`config.mk`:
```
export PLATFORM = asap7
export DESIGN_NAME = alu_issue_stage
export DESIGN_NICKNAME = d
export VERILOG_FILES = /design/src/rtl/alu_issue_stage.sv
export SDC_FILE = /design/constraint.sdc
export NUM_CORES = 1
export LEC_CHECK = 0
export BUFFER_PORTS_ARGS = -buffer_cell BUFx4_ASAP7_75t_R
export CAP_MARGIN = 20
export CORE_MARGIN = 1.5
export CORE_UTILIZATION = 30
export CORNER = BC
export CTS_CLUSTER_DIAMETER = 20
export DETAILED_ROUTE_END_ITERATION = 8
export GPL_ROUTABILITY_DRIVEN = 0
export GPL_TIMING_DRIVEN = 0
export PLACE_DENSITY_LB_ADDON = 0.1
export SLEW_MARGIN = 20
export SYNTH_ARGS = -nofsm -noshare
export SYNTH_HDL_FRONTEND = slang
export SYNTH_SLANG_ARGS = --single-unit
```
`constraint.sdc`:
```
# times in ps, capacitances in fF
create_clock -name clk -period 400 [get_ports clk]
set_clock_uncertainty 20 [all_clocks]
set_input_delay 20 -clock clk [delete_from_list [all_inputs] [get_ports clk]]
set_output_delay 20 -clock clk [all_outputs]
set_load 0.5 [all_outputs]
```
`src/rtl/alu_issue_stage.sv`:
```
// alu_issue_stage: operand-issue and writeback stage around an external 8-bit ALU.
// The stage holds an 8 x 8-bit register file and latches one decoded instruction
// into an EX register that drives the ALU. The ALU result is written back on the
// next advancing edge. The in-flight result is forwarded to the next instruction,
// so dependent back-to-back instructions do not stall.
module alu_issue_stage #(
    parameter int UUID  = 0,
    parameter     NAME  = "",
    parameter int CNT_W = 16
) (
    input  logic             clk,
    input  logic             rst,
    input  logic             in_valid,
    output logic             in_ready,
    input  logic [7:0]       in_op,
    input  logic [2:0]       in_src1,
    input  logic [2:0]       in_src2,
    input  logic             in_use_imm,
    input  logic [7:0]       in_imm,
    input  logic [2:0]       in_dst,
    input  logic             hold,
    output logic [7:0]       alu_instr,
    output logic [7:0]       alu_a,
    output logic [7:0]       alu_b,
    input  logic [7:0]       alu_result,
    output logic             ex_valid,
    input  logic [2:0]       rd_addr,
    output logic [7:0]       rd_data,
    output logic [CNT_W-1:0] retired
);

    // UUID and NAME only identify the instance; fold them into a sink signal.
    logic [31:0] unused_id_s;
    assign unused_id_s = UUID ^ $bits(NAME);

    logic [7:0] regs_r [8];
    logic [2:0] ex_dst_r;
    logic [7:0] op_a_s;
    logic [7:0] op_b_s;
    logic       advance_s;

    // Register 0 is hard zero; otherwise use the in-flight result when it
    // targets the same non-zero register, else the register file value.
    function automatic logic [7:0] pick_operand(
        input logic [2:0] idx,
        input logic [7:0] reg_val,
        input logic       fwd_valid,
        input logic [2:0] fwd_dst,
        input logic [7:0] fwd_val
    );
        logic [7:0] val;
        if (idx == 3'd0) begin
            val = 8'h00;
        end else if (fwd_valid && (fwd_dst != 3'd0) && (idx == fwd_dst)) begin
            val = fwd_val;
        end else begin
            val = reg_val;
        end
        return val;
    endfunction

    assign in_ready  = ~hold;
    assign advance_s = ~hold;

    // Select operands A and B for the instruction offered on the input side.
    always_comb begin
        op_a_s = pick_operand(in_src1, regs_r[in_src1], ex_valid, ex_dst_r, alu_result);
        if (in_use_imm) begin
            op_b_s = in_imm;
        end else begin
            op_b_s = pick_operand(in_src2, regs_r[in_src2], ex_valid, ex_dst_r, alu_result);
        end
    end

    // Debug read port: returns the current (pre-edge) register value.
    always_comb begin
        if (rd_addr == 3'd0) begin
            rd_data = 8'h00;
        end else begin
            rd_data = regs_r[rd_addr];
        end
    end

    // EX register: load on an advancing edge with a valid instruction, keep
    // operands unchanged otherwise so the ALU output stays stable.
    always_ff @(posedge clk or negedge rst) begin
        if (!rst) begin
            ex_valid  <= 1'b0;
            alu_instr <= 8'h00;
            alu_a     <= 8'h00;
            alu_b     <= 8'h00;
            ex_dst_r  <= 3'd0;
        end else if (advance_s) begin
            if (in_valid) begin
                ex_valid  <= 1'b1;
                alu_instr <= in_op;
                alu_a     <= op_a_s;
                alu_b     <= op_b_s;
                ex_dst_r  <= in_dst;
            end else begin
                ex_valid  <= 1'b0;
            end
        end else begin
            ex_valid <= ex_valid;
        end
    end

    // Register file writeback of the EX result; writes to register 0 are dropped.
    always_ff @(posedge clk or negedge rst) begin
        if (!rst) begin
            for (int i = 0; i < 8; i++) begin
                regs_r[i] <= 8'h00;
            end
        end else if (advance_s && ex_valid && (ex_dst_r != 3'd0)) begin
            regs_r[ex_dst_r] <= alu_result;
        end else begin
            regs_r[0] <= 8'h00;
        end
    end

    // Retired-instruction counter, wraps modulo 2^CNT_W; dst=0 still counts.
    always_ff @(posedge clk or negedge rst) begin
        if (!rst) begin
            retired <= {CNT_W{1'b0}};
        end else if (advance_s && ex_valid) begin
            retired <= retired + {{(CNT_W-1){1'b0}}, 1'b1};
        end else begin
            retired <= retired;
        end
    end

endmodule

```
======== Yosys cells after proc, flatten, opt, wreduce, memory -nomap -nowiden ========
Cells that the tools add are included.
word-level totals
  output and inout port bits .............. 50
  memory bits (read-only) ................. 0
  bits in writable memories ............... 0
  register bits after elaboration ......... 108
  input bits .............................. 41
  latch bits .............................. 0
  word-level logic and storage cells ...... 58
  memories ................................ 0
cells by class
  shift-type cells ........................ 0
  multiply operators ...................... 0
  bitwise operators ....................... 5
  reduce and logical (&&, ||, !) cells .... 11
  $lt $le $gt $ge ......................... 5
  eq/ne operators ......................... 2
  add/sub/neg operators ................... 1
  divide/modulo/power cells ............... 0
  mux-type cells .......................... 20
operators by type and width
  operator               count
  $mux 8                 14
  $bmux 8 s3             3
  $bwmux 64              1
  $demux 8 s3            1
  $add 16x1->16 const B  1
  $ge 4x4->1 const B     4
  $not 3->4              4
  $logic_not 3->1        3
  $eq 3x3->1             2
  $logic_and 1x1->1      6
  $lt 4x1->1 const B     1
  $reduce_bool 3->1      1
  $reduce_and 2->1       1
  $mux 1                 1
  $not 1->1              1

======== Logic depth before layout (Yosys ltp) ========
Gate-level depths: netlist of the first run.
  depth in word-level cells ............... 7
  mapped depth ............................ 8
  depth with buffers taken out ............ 5

======== Worst setup path before layout of the first run ========
Ideal clock, no wire load.
  path type ............................... flip-flop to flip-flop
  start ................................... reg ex_valid
  end ..................................... reg retired[13]
  path buffers ............................ 1
  data required time ...................... 364.8 ps
  library setup time ...................... 15.2 ps
  arrival time ............................ 210.5 ps
  stages on the path, launching flop included .. 7
  period minus slack after synthesis ...... 245.7 ps
  setup slack ............................. 154.3 ps
  cell sequence ........................... DFFASRHQNx1 > BUFx6f > OR5x1 > OR5x1 > OR3x2 > OR4x2 > XNOR2x1
between the ends
  word-level cells in the longest chain between the ends .. 1
RTL lines
  item                    line  text
  from (decl)             26    output logic ex_valid,
  from (signal assigned)  104   ex_valid <= ex_valid;
  $logic_and 1x1->1       125   end else if (advance_s && ex_valid) begin
  to (signal assigned)    124   retired <= {CNT_W{1'b0}};
  to (signal assigned)    126   retired <= retired + {{(CNT_W-1){1'b0}}, 1'b1};
  to (signal assigned)    128   retired <= retired;
  to (decl)               29    output logic [CNT_W-1:0] retired
No other way between the ends.
A chain may end at the register's enable or synchronous reset.

======== Final worst setup path of the first run ========
Ends and elaborated chain as after synthesis.

==> impl_metrics.py, run 1 <==
metrics = {
    "pwr": {
        "finalPower_mw": 1.631,
        "ir_worst_vdd_uv": 2349,
        "leakagePower_nw": 61.47,
        "power_density_nw_per_um2": 13760,
    },
    "cells_and_area": {
        "antenna_cells": 0,
        "layout.nets": 1049,
        "syn2layout_area_growth_pct": 26.36,
        "layout-drive-gt1-share_pct": 38.50,
        "final_area_sq_um": 118.5,
        "fillerInstances": 1658,
    },
    "clock_network": {
        "clockRootBuffer": "BUFx4",
        "cts_resized": 0,
        "clk_latency_ps": 54,
        "cts.clk_slew.worst_paths_ps": 25,
        "numCtsBuffers": 9,
        "clock_sinks": 100,
        "tritoncts": "built",
        "clock_path_buffers": 2,
        "cts_max_level": 3,
    },
    "hold_path": {
        "holdPathEnd": "alu_b[0]$_DFFE_PN0P_",
        "holdCritStartpoint": "alu_result[0]",
        "hold_path.class": "input port to register",
        "holdPathStages": 5,
    },
    "yosys": {
        "ys_warn_count": 1,
        "synth_cell_type_count": 31,
        "synth.yosys.seq_area_share_pct": 40.42,
        "synth.avg_cell_area_sq_um": 0.1283,
        "synth_area_sq_um": 93.79,
        "syn_inst": 731,
        "synth.top_cells.by_count": "107 x AO21x1, 100 x DFFASRHQNx1, 100 x INVx1, 61 x NAND2x1, 55 x BUFx2",
        "yosysTopAreaCell": "DFFASRHQNx1",
        "async_flop_share_pct": 100.0,
        "synth.area.top_cells": "DFFASRHQNx1 40%, AO21x1 10%, NAND2x1 5.7%, NOR2x1 4.8%, OA21x2 4.7%",
        "ys_ff_latch": 100,
        "synth.top_cell.area_share_pct": 40.42,
        "synth_flop_cell": "DFFASRHQNx1",
        "synthMostInstantiatedCell": "AO21x1",
    },
    "setup_path": {
        "cp-start-kind": "register",
        "reg2reg_from": "ex_valid$_DFFE_PN0N_",
        "cp_cell_sequence": "BUFx6f > OR5x1 > OR5x1 > OR3x2 > OR4x2 > XNOR2x1",
        "cp_max_fo": 8,
        "regToRegSetupSlack_ps": 142,
        "cp-end-kind": "register",
        "cp.required_ps": 421,
        "crit_path_max_incr_delay_ps": 45,
        "worst_ep_arrival_time_ps": 279,
        "r2r_end": "retired[13]$_DFFE_PN0P_",
        "crit_type": "register to register",
        "cp_common_cell": "OR5x1",
        "crit_slowest_cell": "DFFASRHQNx1",
        "reg2reg_depth": 6,
    },
    "grt": {
        "overflow": 0,
        "track_usage_pct": 8.192,
        "grt_max_degree": 85,
        "grt_pass1_wl_um": 4296,
        "grt_pass1_vias": 6844,
    },
    "placement": {
        "dp_hpwl_um": 2125,
        "port_buffers": 76,
        "place_area_sq_um": 109.7,
    },
    "sta": {
        "fmaxAchievable_ghz": 3.879,
        "hold_viol": 0,
        "post-route-period-util_pct": 64.46,
        "rsz0062_at_grt": "no",
        "worst_pin_slew_ps": 92.88,
        "fin_crit_ps": 257.8,
        "setup_viol": 0,
        "fin_tns_setup_ps": 0,
        "slew_violations": 0,
        "max-slew-margin-rel_pct": 70.97,
    },
    "die": {
        "num_io_pins": 91,
        "initial_core_util_pct": 30.27,
        "core_area_sq_um": 309.9,
        "rows": 65,
        "die_h_um": 20.68,
        "die_area_sq_um": 427.7,
        "die-width_um": 20.68,
    },
    "routing": {
        "drc_errors": 0,
        "drt_iter0_drc": 166,
        "drt_wl_total_um": 2963,
        "ant_nets": 0,
        "drt-pass1-iter-count": 4,
        "avgRoutedWirePerCell_um": 2.592,
        "vias_per_cell": 6.896,
        "num_vias": 7882,
    },
    "status": {
        "status": "completed",
    },
    "run": {
        "timing.max_cap.violations": 0,
    },
}
[worst max-delay path, delay by kind of cell (launching register included)]
family	cells	cell delay (ps)
buffers and inverters	1	18
flip-flops	1	45
XOR/XNOR	1	10
AND/OR/NAND/NOR	4	152
[state kept, by name, indices dropped and copies added (netlist names)]
name / flops
alu_a: 8
ex_dst_r: 3
regs_r: 56
retired: 16
alu_b: 8
ex_valid: 1
alu_instr: 8
[layout by cell type, fill, tap and decap left out, types with 19 or more instances in the layout]
master	count
AND2x2	48
OA211x2	33
AO221x1	19
TIEHIx1	100
BUFx4	85
DFFASRHQNx1	100
OR3x1	20
INVx1	100
OA21x2	43
NOR2x1	52
AND3x1	22
AO21x1	107
BUFx2	145
NAND2x1	61
[final cells by class]
class / count / area (sq um) / share of cell area (%)
Tap cell: 130 / 3.791 / 3.198
Timing Repair Buffer: 167 / 14.64 / 12.35
Inverter: 100 / 4.374 / 3.690
Tie cell: 100 / 4.374 / 3.690
Clock buffer: 10 / 1.152 / 0.9718
Sequential cell: 100 / 37.91 / 31.98
Clock inverter: 6 / 0.8165 / 0.6889
Multi-Input combinational cell: 474 / 47.31 / 39.92
Buffer: 56 / 4.155 / 3.506
[layer usage]
metal  track usage, %  routed length [um]
M3              15.83                1400
M5              1.626                  69
M6                  0                   0
M7                  0                   0
M4              2.195                 230
M2              20.24                1262
[where the power goes]
| group | leakage (nW) | internal, mW | switching [mW] | total, mW |
|---|---|---|---|---|
| registers | 12.0 | 0.537 | 0.155 | 0.692 |
| logic | 48.0 | 0.425 | 0.281 | 0.706 |
| clock network | 1.44 | 0.0848 | 0.149 | 0.234 |
[stage by stage]
stage	cells	hold slack, ps	worst slack [ps]	utilization [%]
global placement	1036	21.73	144.1	35.39
finish	1143	2.887	142.2	38.25
global route	1143	2.816	136.7	38.25
CTS	1139	0.3766	140.3	38.07
floorplan	830	-16.90	154.3	-
detailed placement	1036	22.19	143.1	35.39
[cells by family (layout without fill, tap and decap cells)]
kind of cell / after synthesis / in the layout / synth area share, %
AOI/OAI and AO/OA: 229 / 229 / 25.63
and+or+nand+nor: 228 / 228 / 21.86
buffers and inverters: 156 / 339 / 9.094
DFF: 100 / 100 / 40.42
xor gates and xnor gates: 17 / 17 / 2.954
other: 1 / 100 / 0.04663
[worst max-delay path by stage]
stage	startpoint	to	slack [ps]	depth (start not counted)
finish	ex_valid$_DFFE_PN0N_	retired[13]$_DFFE_PN0P_	142	6
global placement	ex_valid$_DFFE_PN0N_	retired[13]$_DFFE_PN0P_	144	6
CTS	ex_valid$_DFFE_PN0N_	retired[13]$_DFFE_PN0P_	140	6
global route	ex_valid$_DFFE_PN0N_	retired[13]$_DFFE_PN0P_	137	6
floorplan	ex_valid$_DFFE_PN0N_	retired[13]$_DFFE_PN0P_	154	6
detailed placement	ex_valid$_DFFE_PN0N_	retired[13]$_DFFE_PN0P_	143	6
[timing repair]
action	in CTS	in global routing
hold buffers	87	3
hold endpoints to repair	168	33
setup endpoints to repair	0	0
setup buffers	0	0
Power figures use the tool's default switching activity.
==> run 2, diff against run 1 <==
==> constraint.sdc (replaced) <==
# times in ps, capacitances in fF
create_clock -name clk -period 246 [get_ports clk]
set_clock_uncertainty 20 [all_clocks]
set_input_delay 12.3 -clock clk [delete_from_list [all_inputs] [get_ports clk]]
set_output_delay 12.3 -clock clk [all_outputs]
set_load 0.5 [all_outputs]
==> run 2 against run 1 <==
  * Count of clock-buffer cells in the layout did not move
  * Flip-flop and latch count stayed put
  * Fmax is 7.3% higher
  * Clock power increased by 62%
  * Worst hold slack about the same
  * Die area unchanged
  * Global-route usage hardly changed
  * Worst setup slack lost 140 ps
  * Combinational power increased by 64%
  * Largest cell class unchanged
  * Highest routed layer unchanged
==> impl_metrics.py, run 2 (synthesis gave the netlist of run 1 again) <==
metrics = {
    "status": {
        "status": "completed",
    },
    "clock_network": {
        "numCtsBuffers": 9,
        "clk_latency_ps": 55,
        "clock_path_buffers": 2,
        "clockRootBuffer": "BUFx4",
        "tritoncts": "built",
        "cts.clk_slew.worst_paths_ps": 24,
        "clock_sinks": 100,
        "cts_max_level": 3,
    },
    "sta": {
        "fmaxAchievable_ghz": 4.162,
        "fin_crit_ps": 240.3,
        "max-slew-margin-rel_pct": 31.56,
        "setup_viol": 0,
        "fin_tns_setup_ps": 0,
        "hold_viol": 0,
        "worst_pin_slew_ps": 219.0,
        "whs_ps": 2.855,
        "post-route-period-util_pct": 97.67,
        "rsz0062_at_grt": "no",
        "slew_violations": 0,
    },
    "routing": {
        "wl_m3_um": 1396,
        "drt_iter0_drc": 152,
        "drt_wl_total_um": 2943,
        "drc_errors": 0,
        "wl_m2_um": 1262,
        "num_vias": 7872,
        "avgRoutedWirePerCell_um": 2.511,
        "wl_m4_um": 216,
        "ant_nets": 0,
        "vias_per_cell": 6.717,
        "drt-pass1-iter-count": 4,
    },
    "setup_path": {
        "cp-start-kind": "register",
        "cp_cell_sequence": "BUFx2 > XNOR2x2 > OR3x1 > OR3x1 > AND5x1 > OR3x1 > BUFx2",
        "crit_path_max_incr_delay_ps": 42,
        "crit_type": "register to register",
        "worst_ep_arrival_time_ps": 269,
        "cp_max_fo": 9,
        "crit_slowest_cell": "DFFASRHQNx1",
        "cp-end-kind": "register",
        "cp_common_cell": "OR3x1",
        "cp.required_ps": 275,
        "crit_buf_inv": 2,
        "crit_family": "simple AND/OR/NAND/NOR gates",
    },
    "grt": {
        "overflow": 0,
        "grt_max_degree": 57,
        "grt_pass1_wl_um": 4293,
        "track_usage_pct": 8.168,
        "grt_pass1_vias": 6978,
    },
    "hold_path": {
        "hold_path.class": "input port to register",
    },
    "run": {
        "timing.max_cap.violations": 0,
    },
    "cells_and_area": {
        "stdcell_count": 1172,
        "layout.nets": 1078,
        "final_area_sq_um": 120.4,
        "largest-register": "regs_r",
        "mostFrequentLayoutCells": "167 x BUFx2, 107 x AO21x1, 100 x INVx1, 100 x DFFASRHQNx1, 100 x TIEHIx1",
        "layout-drive-gt1-share_pct": 40.21,
        "largest_reg_flops": 56,
        "antenna_cells": 0,
        "final_common_cell": "BUFx2",
        "reg_top3": "regs_r (56), retired (16)",
        "syn2layout_area_growth_pct": 28.42,
    },
    "placement": {
        "port_buffers": 76,
        "dp_hpwl_um": 2125,
        "placedCellCount": 1036,
        "place_area_sq_um": 109.7,
    },
    "pwr": {
        "power_density_nw_per_um2": 22110,
        "leakagePower_nw": 63.19,
        "finalPower_mw": 2.663,
        "ir_worst_vdd_uv": 3807,
    },
    "die": {
        "die-width_um": 20.68,
        "num_io_pins": 91,
        "die_h_um": 20.68,
        "die_area_sq_um": 427.7,
        "rows": 65,
        "core_area_sq_um": 309.9,
        "initial_core_util_pct": 30.27,
    },
}
## run 2: cell types whose count changed in the layout (fill, tap and decap cells not counted), sizes merged
cell	change
BUF	+29
## run 2: final timing paths
path / from / to / slack [ps] / depth (start not counted)
hold reg to reg: retired[15]$_DFFE_PN0P_ / retired[15]$_DFFE_PN0P_ / 22 / 2
setup reg to reg: ex_dst_r[1]$_DFFE_PN0P_ / alu_b[1]$_DFFE_PN0P_ / 6 / 7
min in group asynchronous: rst / regs_r[16]$_DFFE_PN0P_ / 6 / 7
hold / removal: in_use_imm / alu_b[4]$_DFFE_PN0P_ / 3 / 5
setup / recovery: ex_dst_r[1]$_DFFE_PN0P_ / alu_b[1]$_DFFE_PN0P_ / 6 / 7
max in group asynchronous: rst / ex_dst_r[1]$_DFFE_PN0P_ / 95 / 8
## run 2: where the power goes
part	switching (mW)	total [mW]	internal [mW]
combinational	0.458	1.16	0.699
sequential	0.252	1.13	0.874
clock	0.242	0.380	0.138
## run 2: tightest hold or removal path, delay by kind of cell
family | cells | cell delay (ps)
buffers and inverters | 2 | 31
AOI/OAI and AO/OA | 3 | 45
## run 2: per-stage QoR
stage,setup WS [ps],utilization (%)
floorplan,0.3201,-
global placement,-9.919,35.39
detailed placement,-10.90,35.39
CTS,-1.042,38.82
global route,0.7309,38.87
finish,5.738,38.87
## run 2: area by class of cell
class                           count  area [sq um]
Tap cell                          130         3.791
Clock buffer                       10         1.152
Buffer                             54         3.951
Clock inverter                      6        0.8165
Inverter                          100         4.374
Timing Repair Buffer              198         16.77
Multi-Input combinational cell    474         47.31
Tie cell                          100         4.374
Fill cell                        1667         189.5
Sequential cell                   100         37.91
## run 2: metal layers
layer  GRT usage [%]  part of all wire, %  vias up
M1                 -                    -     2959
M2             20.06                   43     4469
M3             16.01                   47      386
M4             2.078                  7.3       58
M5             1.570                  2.3        0
M6                 0                    0        0
M7                 0                    0        -
## run 2: repair_timing
action | 4_1_cts | 5_1_grt
setup endpoints to repair | 5 | 15
hold buffers | 113 | 1
pin swaps | 4 | 2
resized for setup | 0 | 1
setup buffers | 5 | 3
hold endpoints to repair | 189 | 1
